$ cat src/rtl/mem_arb_pkg.sv
// Shared types for the memory-port arbiter: FSM states, grant encoding,
// default port widths.
package mem_arb_pkg;

  localparam int DEF_ADDR_W = 6;
  localparam int DEF_DATA_W = 128;

  typedef enum logic [2:0] {
    IDLE,
    SERVE_I,
    SERVE_D,
    RELEASE_I,
    RELEASE_D
  } state_e;

  typedef enum logic {
    GNT_I = 1'b0,
    GNT_D = 1'b1
  } gnt_e;

endpackage

$ cat src/rtl/mem_arb_pick.sv
// Winner selection between instruction and data requesters.
// MEM_ARB_ROUND_ROBIN_EN: on a tie, grant whoever was not served last;
// otherwise data always beats instruction.
module mem_arb_pick
  import mem_arb_pkg::*;
(
  input  logic i_req,
  input  logic d_req,
  input  logic last_d,
  output logic gnt_vld,
  output gnt_e gnt
);

`ifndef MEM_ARB_ROUND_ROBIN_EN
  // last-served only matters for round-robin
  logic unused_last;
  assign unused_last = last_d;
`endif

  // pick a winner whenever anyone is asking
  always_comb begin
    gnt_vld = i_req | d_req;
`ifdef MEM_ARB_ROUND_ROBIN_EN
    gnt = (d_req && !(i_req && last_d)) ? GNT_D : GNT_I;
`else
    gnt = d_req ? GNT_D : GNT_I;
`endif
  end

endmodule

$ cat src/rtl/mem_port_arbiter.sv
// Shares the block-wide main-memory port between the I-cache and D-cache
// miss paths. One transaction at a time; the command is latched at grant
// and held until memory completes (busywait seen high, then low).
// Optional feature macro: MEM_ARB_ROUND_ROBIN_EN (round-robin on ties).
module mem_port_arbiter
  import mem_arb_pkg::*;
#(
  parameter int ADDR_W = DEF_ADDR_W,
  parameter int DATA_W = DEF_DATA_W
) (
  input  logic              CLK,
  input  logic              RESET,
  input  logic              i_read,
  input  logic [ADDR_W-1:0] i_address,
  output logic [DATA_W-1:0] i_readdata,
  output logic              i_busywait,
  input  logic              d_read,
  input  logic              d_write,
  input  logic [ADDR_W-1:0] d_address,
  input  logic [DATA_W-1:0] d_writedata,
  output logic [DATA_W-1:0] d_readdata,
  output logic              d_busywait,
  output logic              mem_read,
  output logic              mem_write,
  output logic [ADDR_W-1:0] mem_address,
  output logic [DATA_W-1:0] mem_writedata,
  input  logic [DATA_W-1:0] mem_readdata,
  input  logic              mem_busywait
);

  state_e state, nstate;
  logic   d_req, gnt_vld, last_d, seen_busy, done;
  gnt_e   gnt;

  assign d_req = d_read | d_write;
  // memory finished: it has been busy at least once and has now dropped
  assign done  = seen_busy & ~mem_busywait;

  mem_arb_pick u_pick (
    .i_req  (i_read),
    .d_req  (d_req),
    .last_d (last_d),
    .gnt_vld(gnt_vld),
    .gnt    (gnt)
  );

`ifdef MEM_ARB_ROUND_ROBIN_EN
  // remember who won the most recent grant
  always_ff @(posedge CLK) begin
    if (RESET)                       last_d <= 1'b0;
    else if (state == IDLE && gnt_vld) last_d <= (gnt == GNT_D);
  end
`else
  assign last_d = 1'b0;
`endif

  // stall whoever is asking, except during its one-cycle release
  assign i_busywait = i_read && (state != RELEASE_I);
  assign d_busywait = d_req  && (state != RELEASE_D);

  // state register
  always_ff @(posedge CLK) begin
    if (RESET) state <= IDLE;
    else       state <= nstate;
  end

  // next-state logic
  always_comb begin
    nstate = state;
    case (state)
      IDLE:      if (gnt_vld) nstate = (gnt == GNT_D) ? SERVE_D : SERVE_I;
      SERVE_I:   if (done) nstate = RELEASE_I;
      SERVE_D:   if (done) nstate = RELEASE_D;
      RELEASE_I: nstate = IDLE;
      RELEASE_D: nstate = IDLE;
      default:   nstate = IDLE;
    endcase
  end

  // latched memory command, busy tracking and returned blocks
  always_ff @(posedge CLK) begin
    if (RESET) begin
      mem_read      <= 1'b0;
      mem_write     <= 1'b0;
      mem_address   <= '0;
      mem_writedata <= '0;
      seen_busy     <= 1'b0;
      i_readdata    <= '0;
      d_readdata    <= '0;
    end else begin
      case (state)
        IDLE: if (gnt_vld) begin
          seen_busy <= 1'b0;
          if (gnt == GNT_D) begin
            // read+write together: write-back goes first, read is re-issued later
            mem_address   <= d_address;
            mem_writedata <= d_writedata;
            mem_write     <= d_write;
            mem_read      <= d_read & ~d_write;
          end else begin
            mem_address <= i_address;
            mem_write   <= 1'b0;
            mem_read    <= 1'b1;
          end
        end
        SERVE_I, SERVE_D: begin
          if (mem_busywait) seen_busy <= 1'b1;
          if (done) begin
            seen_busy <= 1'b0;
            mem_read  <= 1'b0;
            mem_write <= 1'b0;
            if (mem_read) begin
              if (state == SERVE_I) i_readdata <= mem_readdata;
              else                  d_readdata <= mem_readdata;
            end
          end
        end
        default: ;
      endcase
    end
  end

endmodule

$ cat config.mk
export PLATFORM = asap7
export DESIGN_NAME = mem_port_arbiter
export DESIGN_NICKNAME = d
export VERILOG_FILES = /design/src/rtl/mem_arb_pkg.sv /design/src/rtl/mem_arb_pick.sv /design/src/rtl/mem_port_arbiter.sv
export SDC_FILE = /design/constraint.sdc
export NUM_CORES = 1
export LEC_CHECK = 0
export ABC_AREA = 0
export BUFFER_PORTS_ARGS = -buffer_cell BUFx2_ASAP7_75t_R
export CAP_MARGIN = 25
export CORE_MARGIN = 1.5
export CORE_UTILIZATION = 48
export CORNER = BC
export CTS_BUF_LIST = BUFx4_ASAP7_75t_R BUFx8_ASAP7_75t_R
export DETAILED_ROUTE_END_ITERATION = 10
export PLACE_DENSITY = 0.9
export SETUP_SLACK_MARGIN = 5.0
export SLEW_MARGIN = 20
export SYNTH_ARGS = -nofsm -noshare
export SYNTH_HDL_FRONTEND = slang
export SYNTH_HIERARCHICAL = 1
export SYNTH_MINIMUM_KEEP_SIZE = 0
export SYNTH_SLANG_ARGS = --single-unit
$ cat constraint.sdc
# times in ps, capacitances in fF
create_clock -name CLK -period 521 [get_ports CLK]
set_clock_uncertainty 15 [all_clocks]
set_input_delay 78.15 -clock CLK [delete_from_list [all_inputs] [get_ports CLK]]
set_output_delay 78.15 -clock CLK [all_outputs]
set_load 2 [all_outputs]
==> impl_metrics.csv, run 1 <==
group,metric,value,unit
placement,gp_congestion,0.600,
setup_path,timing.critical_path.to_type,"register",
placement,minimum_setup_slack_after_placement,196,ps
power_and_ir_drop,static-leakage-power,180,nW
route,drc_errors,0,
setup_path,worstPathMaxFanout,103,
power_and_ir_drop,vdd_drop_max,0.00633,V
clock_tree,worst_skew_pair.late_latency,64,ps
route,m4RoutedLength,1.34,mm
setup_path,worstReg2RegEnd,"mem_writedata[51]",
flow_run,drv.max_cap_violation_count,0,
floorplanning,core.rowCount,81,
worst_hold_path,holdPathStages,2,
setup_path,reg2reg_depth,4,
placement,port_buffers,667,
worst_hold_path,min_from,"RESET",
synthesis,synth.lib_cells_used.distinct,28,
global_route,grt_pass1_wl,9.40,mm
global_route,grt_max_degree,139,
clock_tree,setup_buffers_after_cts,0,
timing,clock.fmax,3210,MHz
timing,timing.slew.headroom,29.1,%
timing,final.period_utilization,59.8,%
clock_tree,tritoncts,"built",
worst_hold_path,worst_hold_path.endpoint,"state[1]",
layout,final_cells,2555,
floorplanning,core,481,sq um
setup_path,critical_path.reg2reg.startpoint,"state[0]",
synthesis,synth_flop_cell,"DFFHQNx1",
synthesis,post-synth-top-area-fraction,49.7,%
setup_path,worst-endpoint-arrival,357,ps
layout,final_util,59.6,%
clock_tree,post_cts_resize_count,0,
placement,postPlaceCellArea,273,sq um
setup_path,cp_slowest_stage_delay,62,ps
floorplanning,ios,668,
clock_tree,maximum_count_of_clock_buffers_along_a_single_path,3,
route,route.detailed.vias_per_inst,7.26,
synthesis,postSynth.asyncResetShare,0,%
clock_tree,cts-buffers-inserted,45,
timing,setup_tns,0,ps
setup_path,crit_path_launch_type,"register",
route,drt-pass1-iter-count,4,
clock_tree,hold_buf_cts,0,
synthesis,syn-cell-area,233,sq um
timing,total_setup_violations_reported_at_the_end_of_the_flow,0,
synthesis,synth_warnings,33,
synthesis,synthesis_stage_register_bit_count,396,
setup_path,reg2reg_setup_slack,210,ps
timing,timing.final.ws_setup,210,ps
setup_path,critical_path_depth_in_cells,4,
layout,layout-drive-gt1-share,49.6,%
power_and_ir_drop,power_per_cell_area,9970,nW/um^2
clock_tree,cts_htree_levels,2,
floorplanning,die_width,25.0,microns
run_status,run_status,"complete, no violations",
placement,placed_cells,2473,
synthesis,netlist.top_cell.by_area,"DFFHQNx1",
layout,num-nets-final,2635,
layout,layout.cells.most_common,"BUFx2",
floorplanning,die_area,625,sq um
global_route,overflow_left_after_global_routing,0,
floorplanning,initial_utilization,48.4,%
setup_path,cp.buffers_inverters,1,
setup_path,crit_family,"simple AND/OR/NAND/NOR gates",
route,final_antenna_net_count,0,
timing,report.final.slew_viol_count,0,
layout,insertedDiodeCount,0,
timing,finalHoldViolCount,0,
route,via_count,18600,
clock_tree,cts.sinks,396,
synthesis,seq_total_area_yosys,49.7,%
route,m3RoutedLength,2.71,mm
layout,areaGrowthSynthToFinish,23.2,%
route,drt_iter0_drc,616,
setup_path,crit_slowest_cell,"DFFHQNx1",
synthesis,syn-instance-count,1771,
clock_tree,path_clk_slew,12,ps
worst_hold_path,timing.hold.worst.class,"in -> reg",
timing,worst_pin_slew,227,ps
route,routed_wire_length_per_instance,2.51,microns
layout,stdcell_area,286,sq um
global_route,grt_total_usage,11.7,%
route,m2_length,1.93,mm
setup_path,crit_path_cell_trace,"AND4x2, NAND2x2, BUFx6f, OA211x2",
global_route,grt_pass1_vias,17300,
synthesis,yosys-top-cells-area,"DFFHQNx1, OA211x2, NAND2x1",
timing,unrepaired_setup_endpoints_after_global_routing,"false",
setup_path,critical_path_class,"reg -> reg",
floorplanning,fp.dieH,25.0,microns
route,wirelength,6.40,mm
setup_path,timing.critical_path.required,567,ps
clock_tree,clock_tree.root_cell,"BUFx8",
timing,timing.final.crit_period,311,ps
layout,most_frequent_cells_in_the_layout,"BUFx2, INVx1, DFFHQNx1",
synthesis,syn_avg_cell_area,0.131,sq um
placement,place.detailed.hpwl,4.80,mm
[routing by layer]
metal  vias up  global-route usage, %
M1        6924                      -
M2        9410                   23.1
M3        1806                   21.3
M4         406                   9.44
M5           6                   4.25
M6           0                      0
M7           -                      0
[synth_stat cells, types with 2 or more instances]
cell and count:
OR4x1 2, BUFx4f 2, BUFx12f 13, OA211x2 390, OR2x2 8, OR3x1 3, BUFx3 38, NAND2x1 259
BUFx2 75, AO32x1 3, INVx1 399, NOR2x1 4, AND2x2 8, AO21x1 137, BUFx6f 20, OA21x2 3
DFFHQNx1 396
[area by class of cell]
class                           instances  area (sq um)
Fill cell                            1969           194
Sequential cell                       396           115
Multi-Input combinational cell        826          84.2
Timing Repair Buffer                  692          52.0
Inverter                              400          17.5
Clock buffer                           75          12.1
Tap cell                              162          4.72
Clock inverter                          4         0.306
[power by group]
group / leakage (nW) / internal, mW / switching, mW / total (mW)
registers: 64.7 / 1.27 / 0.0271 / 1.30
logic: 104 / 0.283 / 0.272 / 0.555
clock network: 10.6 / 0.592 / 0.407 / 0.999
total: 180 / 2.15 / 0.706 / 2.86
[through the flow]
step                power, mW  hold WS, ps
CTS                      2.85         7.59
global placement         1.87         30.8
global route             2.91         6.14
detailed placement       1.88         31.2
floorplan                1.72         35.4
finish                   2.86         11.8
[worst max path at each step]
stage,startpoint,endpoint
after floorplan,d_write,mem_writedata[100]
after global placement,d_write,mem_writedata[54]
after detailed placement,mem_busywait,d_readdata[14]
after CTS,d_write,d_busywait
after global routing,state[1],i_readdata[96]
final,state[0],mem_writedata[51]
[sequential cells by signal (all words and copies together), names as in the netlist]
signal         count
d_readdata       128
i_readdata       128
mem_address        6
mem_read           1
mem_write          1
mem_writedata    128
seen_busy          1
state              3
[worst register-to-register path: cells and delay by family, from the launching register on]
family	cells	stage delay, ps
AOI/OAI and AO/OA	1	128
and+or+nand+nor	2	67
DFF	1	62
buffers and inverters	1	37
[cell families (layout without fill, tap and decap cells)]
logic type / after synthesis / after routing / share of synthesized area, %
simple gates: 289 / 289 / 11.0
flops: 396 / 396 / 49.7
compound gates: 536 / 536 / 25.2
buf+inv: 548 / 1171 / 14.1
other cells: 1 / 0 / 0.0188
xor+xnor: 1 / 1 / 0.0690
Note: power is estimated with default switching activity, not from simulation.
==> inputs of run 2 (changes only) <==
--- a/config.mk
+++ b/config.mk
@@ -9,11 +9,11 @@
 export BUFFER_PORTS_ARGS = -buffer_cell BUFx2_ASAP7_75t_R
 export CAP_MARGIN = 25
 export CORE_MARGIN = 1.5
-export CORE_UTILIZATION = 48
+export CORE_UTILIZATION = 47
 export CORNER = BC
 export CTS_BUF_LIST = BUFx4_ASAP7_75t_R BUFx8_ASAP7_75t_R
 export DETAILED_ROUTE_END_ITERATION = 10
-export PLACE_DENSITY = 0.9
+export PLACE_DENSITY = 0.91
 export SETUP_SLACK_MARGIN = 5.0
 export SLEW_MARGIN = 20
 export SYNTH_ARGS = -nofsm -noshare
==> constraint.sdc (replaced) <==
# times in ps, capacitances in fF
create_clock -name CLK -period 252 [get_ports CLK]
set_clock_uncertainty 15 [all_clocks]
set_input_delay 37.8 -clock CLK [delete_from_list [all_inputs] [get_ports CLK]]
set_output_delay 37.8 -clock CLK [all_outputs]
set_load 2 [all_outputs]
==> run 2 against run 1 <==
Critical path depth grew 3; largest cell class unchanged; total power grew 120%; fmax up 25%; clock-buffer cell count down 3; largest power group unchanged; combinational power grew to 2.9 times the previous value.
==> impl_metrics.csv, run 2 (synthesized netlist as in run 1, its figures left out) <==
group,metric,value,unit
timing,total_setup_violations_reported_at_the_end_of_the_flow,0,
route,final_antenna_net_count,0,
placement,minimum_setup_slack_after_placement,17.7,ps
clock_tree,path_clk_slew,12,ps
floorplanning,ios,668,
placement,gp_congestion,0.601,
route,routed_wire_length_per_instance,2.96,microns
setup_path,worst-endpoint-arrival,291,ps
layout,insertedDiodeCount,0,
clock_tree,maximum_count_of_clock_buffers_along_a_single_path,3,
clock_tree,cts.sinks,396,
power_and_ir_drop,static-leakage-power,216,nW
worst_hold_path,timing.hold.worst.class,"in -> reg",
clock_tree,worst_skew_pair.late_latency,65,ps
setup_path,reg2reg_setup_slack,3,ps
timing,setup_tns,0,ps
power_and_ir_drop,power_per_cell_area,18500,nW/um^2
setup_path,crit_path_cell_trace,"INVx1, OR5x2, BUFx6f, BUFx6f, NAND2x1, OA211x2, BUFx2",
floorplanning,core.rowCount,81,
layout,areaGrowthSynthToFinish,46.7,%
route,drc_errors,0,
flow_run,drv.max_cap_violation_count,0,
placement,port_buffers,667,
run_status,run_status,"complete, no violations",
setup_path,worstPathMaxFanout,34,
setup_path,crit_slowest_cell,"DFFHQNx2",
layout,fill_cells,1346,
power_and_ir_drop,vdd_drop_max,0.00781,V
clock_tree,cts_htree_levels,2,
route,route.detailed.vias_per_inst,7.55,
clock_tree,cts-buffers-inserted,44,
power_and_ir_drop,total_power,6.32,mW
layout,layout-drive-gt1-share,61.7,%
setup_path,crit_path_launch_type,"register",
global_route,grt_max_degree,70,
route,via_count,24900,
setup_path,critical_path_class,"reg -> reg",
global_route,grt_pass1_vias,21200,
timing,report.final.slew_viol_count,0,
route,drt-pass1-iter-count,6,
layout,most_frequent_cells_in_the_layout,"BUFx2, INVx1, DFFHQNx1",
timing,final.period_utilization,98.8,%
setup_path,timing.critical_path.required,294,ps
timing,clock.fmax,4020,MHz
setup_path,timing.critical_path.to_type,"register",
setup_path,cp_slowest_stage_delay,52,ps
layout,num-nets-final,3384,
placement,place.detailed.hpwl,5.08,mm
global_route,grt_pass1_wl,12.5,mm
setup_path,cp_common_cell,"BUFx6f",
floorplanning,initial_utilization,47.9,%
timing,worst_pin_slew,122,ps
layout,top_regs,"d_readdata: 128 flops, i_readdata: 128 flops, mem_writedata: 128 flops",
floorplanning,core,485,sq um
route,drt_iter0_drc,660,
floorplanning,fp.dieH,25.2,microns
floorplanning,die_area,637,sq um
layout,layout.cells.most_common,"BUFx2",
timing,whs,2.19,ps
global_route,overflow_left_after_global_routing,0,
clock_tree,tritoncts,"built",
clock_tree,clock_tree.root_cell,"BUFx8",
floorplanning,die_width,25.2,microns
timing,timing.slew.headroom,61.9,%
route,wirelength,9.77,mm
layout,final_util,70.3,%
timing,finalHoldViolCount,0,
timing,timing.final.ws_setup,2.97,ps
global_route,grt_total_usage,15.3,%
timing,timing.final.crit_period,249,ps
[run 2: cell types whose count changed in the layout (fill, tap and decap cells not counted)]
cell / delta
BUFx16f: -3
BUFx2: +722
BUFx24: +1
BUFx3: +17
BUFx4: +5
BUFx6f: +13
BUFx8: -8
DFFHQNx1: -1
DFFHQNx2: +1
INVx2: -1
INVx3: +2
INVx5: -1
[run 2: what timing repair did]
| item | in CTS | in global routing |
|---|---|---|
| setup buffers | 0 | 2 |
| resized for setup | 0 | 1 |
| hold buffers | 518 | 204 |
| setup endpoints to repair | 0 | 4 |
| hold endpoints to repair | 396 | 167 |
[run 2: power breakdown]
part	internal, mW	total (mW)	leakage [nW]	switching [mW]
sequential	2.63	2.71	64.8	0.0728
clock	1.13	2.02	9.71	0.891
combinational	0.842	1.60	142	0.756
total	4.60	6.32	216	1.72
[run 2: per-layer routing]
layer | track usage (%) | up-vias | routed length [microns] | part of all wire, %
M6 | 0 | 2 | 2 | 0.020
M4 | 8.86 | 606 | 1930 | 20
M2 | 30.5 | 12400 | 2560 | 26
M5 | 4.65 | 4 | 593 | 6.1
M3 | 31.0 | 3469 | 4670 | 48
M7 | 0 | - | 5 | 0.051
M1 | - | 8420 | - | -
[run 2: final timing paths]
check | cells after the start | to | from
worst max-delay path | 7 | d_readdata[1] | state[2]
worst min-delay path | 4 | i_readdata[108] | mem_readdata[108]
worst max register to register | 7 | d_readdata[1] | state[2]
worst min register to register | 2 | mem_write | mem_write
[run 2: final cells by class]
cell class	instances	area [sq um]	area share, %
clock buffers	72	11.2	3.29
clock inverters	4	0.292	0.0855
inverters	400	17.5	5.14
multi-input cells	826	84.2	24.7
flip-flops and latches	396	115	33.9
well taps	162	4.72	1.39
repair buffers	1442	108	31.5
[run 2: worst max-delay path: cells and delay by family, from the launching register on]
kind / cells / cell delay [ps]
compound gates: 1 / 22
buf+inv: 4 / 65
flops: 1 / 52
simple gates: 2 / 59
[run 2: metrics by stage]
| step | cell area [sq um] | cells |
|---|---|---|
| 2_1_floorplan | 232 | 1770 |
| 3_3_place_gp | 277 | 2502 |
| 3_5_place_dp | 277 | 2502 |
| 4_1_cts | 326 | 3096 |
| 5_1_grt | 341 | 3302 |
| 6_report | 341 | 3302 |
==> inputs of run 3 (changes only) <==
--- a/config.mk
+++ b/config.mk
@@ -13,6 +13,7 @@
 export CORNER = BC
 export CTS_BUF_LIST = BUFx4_ASAP7_75t_R BUFx8_ASAP7_75t_R
 export DETAILED_ROUTE_END_ITERATION = 10
+export HOLD_SLACK_MARGIN = 10.0
 export PLACE_DENSITY = 0.91
 export SETUP_SLACK_MARGIN = 5.0
 export SLEW_MARGIN = 20
==> run 3 against run 2 <==
The run now ends with negative setup slack unresolved; clock-buffer cell count did not move; die area unchanged; first-iteration DRC count increased by 6.1%; combinational power grew 4%; non-clock buffer count grew 208; routed wire length grew 5.4%; global-route usage down 0.12 points; register-to-register slack worse by 9 ps; worst hold slack better by 9.8 ps; sequential power about the same.
==> impl_metrics.csv, run 3 (synthesized netlist as in run 1, its figures left out) <==
group,metric,value,unit
run_status,run_status,"complete, but fails checks",
run_status,violations_in_the_final_reports,"negative setup slack",
timing,worst_pin_slew,117,ps
timing,unrepaired_setup_endpoints_after_global_routing,"false",
power_and_ir_drop,vdd_drop_max,0.00778,V
placement,port_buffers,667,
worst_hold_path,timing.hold.worst.class,"in -> reg",
timing,total_setup_violations_reported_at_the_end_of_the_flow,6,
route,routed_wire_length_per_instance,2.93,microns
timing,clock.fmax,3880,MHz
route,drc_errors,0,
layout,areaGrowthSynthToFinish,53.2,%
timing,final.period_utilization,102,%
global_route,overflow_left_after_global_routing,0,
setup_path,crit_path_launch_type,"register",
layout,layout.cells.most_common,"BUFx2",
setup_path,reg2reg_setup_slack,-6,ps
floorplanning,initial_utilization,47.9,%
placement,place.detailed.hpwl,5.08,mm
floorplanning,die_area,637,sq um
setup_path,critical_path_class,"reg -> reg",
flow_run,drv.max_cap_violation_count,0,
floorplanning,die_width,25.2,microns
clock_tree,tritoncts,"built",
clock_tree,path_clk_slew,15,ps
route,drt_iter0_drc,700,
timing,timing.final.crit_period,258,ps
setup_path,timing.critical_path.required,294,ps
floorplanning,fp.dieH,25.2,microns
timing,timing.slew.headroom,63.4,%
route,final_antenna_net_count,0,
clock_tree,maximum_count_of_clock_buffers_along_a_single_path,3,
timing,timing.final.ws_setup,-5.55,ps
placement,gp_congestion,0.601,
global_route,grt_pass1_vias,21100,
global_route,grt_pass1_wl,12.4,mm
power_and_ir_drop,total_power,6.40,mW
power_and_ir_drop,power_per_cell_area,18000,nW/um^2
clock_tree,worst_skew_pair.late_latency,65,ps
route,drt-pass1-iter-count,7,
clock_tree,cts.sinks,396,
global_route,grt_max_degree,70,
clock_tree,cts_htree_levels,2,
timing,setup_tns,-15.1,ps
route,route.detailed.vias_per_inst,7.46,
layout,insertedDiodeCount,0,
floorplanning,core,485,sq um
setup_path,worst-endpoint-arrival,300,ps
floorplanning,ios,668,
floorplanning,core.rowCount,81,
layout,layout-drive-gt1-share,64.1,%
clock_tree,cts-buffers-inserted,44,
timing,report.final.slew_viol_count,0,
setup_path,timing.critical_path.to_type,"register",
layout,stdcell_area,356,sq um
power_and_ir_drop,static-leakage-power,228,nW
placement,postPlaceCellArea,277,sq um
timing,finalHoldViolCount,0,
layout,top_regs,"d_readdata: 128 flops, i_readdata: 128 flops, mem_writedata: 128 flops",
clock_tree,clock_tree.root_cell,"BUFx8",
layout,num-nets-final,3592,
setup_path,worstPathMaxFanout,69,
route,via_count,26200,
layout,most_frequent_cells_in_the_layout,"BUFx2, INVx1, DFFHQNx1",
layout,final_util,73.4,%
global_route,grt_total_usage,15.2,%
route,wirelength,10.3,mm
[run 3: worst max-delay path: stages, from the launching register on]
cell and delay (ps):
DFFHQNx1 46, BUFx3 22, AND4x2 40, BUFx24 27
AO21x1 27, OA211x2 21, BUFx2 13
[run 3: what timing repair did]
action,4_1_cts,5_1_grt
setup buffers,0,4
resized for setup,0,3
endpoints found under the hold margin,396,205
hold buffers,517,411
setup endpoints to repair,0,6
[run 3: power breakdown]
group | internal (mW) | switching (mW)
Clock | 1.13 | 0.894
Sequential | 2.63 | 0.0741
Combinational | 0.890 | 0.781
[run 3: through the flow]
| stage | hold WS (ps) | instances | setup slack, ps |
|---|---|---|---|
| floorplan | 17.5 | 1770 | 43.2 |
| finish | 12.0 | 3510 | -5.55 |
| global placement | 32.1 | 2502 | 18.8 |
| detailed placement | 34.3 | 2502 | 17.7 |
| CTS | -24.0 | 3095 | 6.70 |
| global route | 9.79 | 3510 | 3.09 |
[run 3: final timing paths]
kind                     from                  to  depth (start not counted)
max                  state[0]  mem_writedata[116]                          6
min          d_writedata[102]  mem_writedata[102]                          5
max reg2reg          state[0]  mem_writedata[116]                          6
min reg2reg         mem_write           mem_write                          2
[run 3: cell type report]
class | instances | area [sq um]
clock inverters | 4 | 0.292
fillers | 1247 | 129
repair buffers | 1650 | 123
multi-input cells | 826 | 84.4
flip-flops and latches | 396 | 115
well taps | 162 | 4.72
inverters | 400 | 17.5
clock buffers | 72 | 11.2
[run 3: metal layers]
| metal | GRT usage [%] | routed length (microns) | share of wire (%) | up-vias |
|---|---|---|---|---|
| M7 | 0 | 0 | 0 | - |
| M6 | 0 | 1 | 0.0097 | 0 |
| M5 | 5.05 | 672 | 6.5 | 5 |
| M4 | 9.17 | 2020 | 20 | 628 |
| M3 | 30.1 | 4820 | 47 | 3710 |
| M2 | 30.3 | 2790 | 27 | 13000 |
| M1 | - | - | - | 8836 |
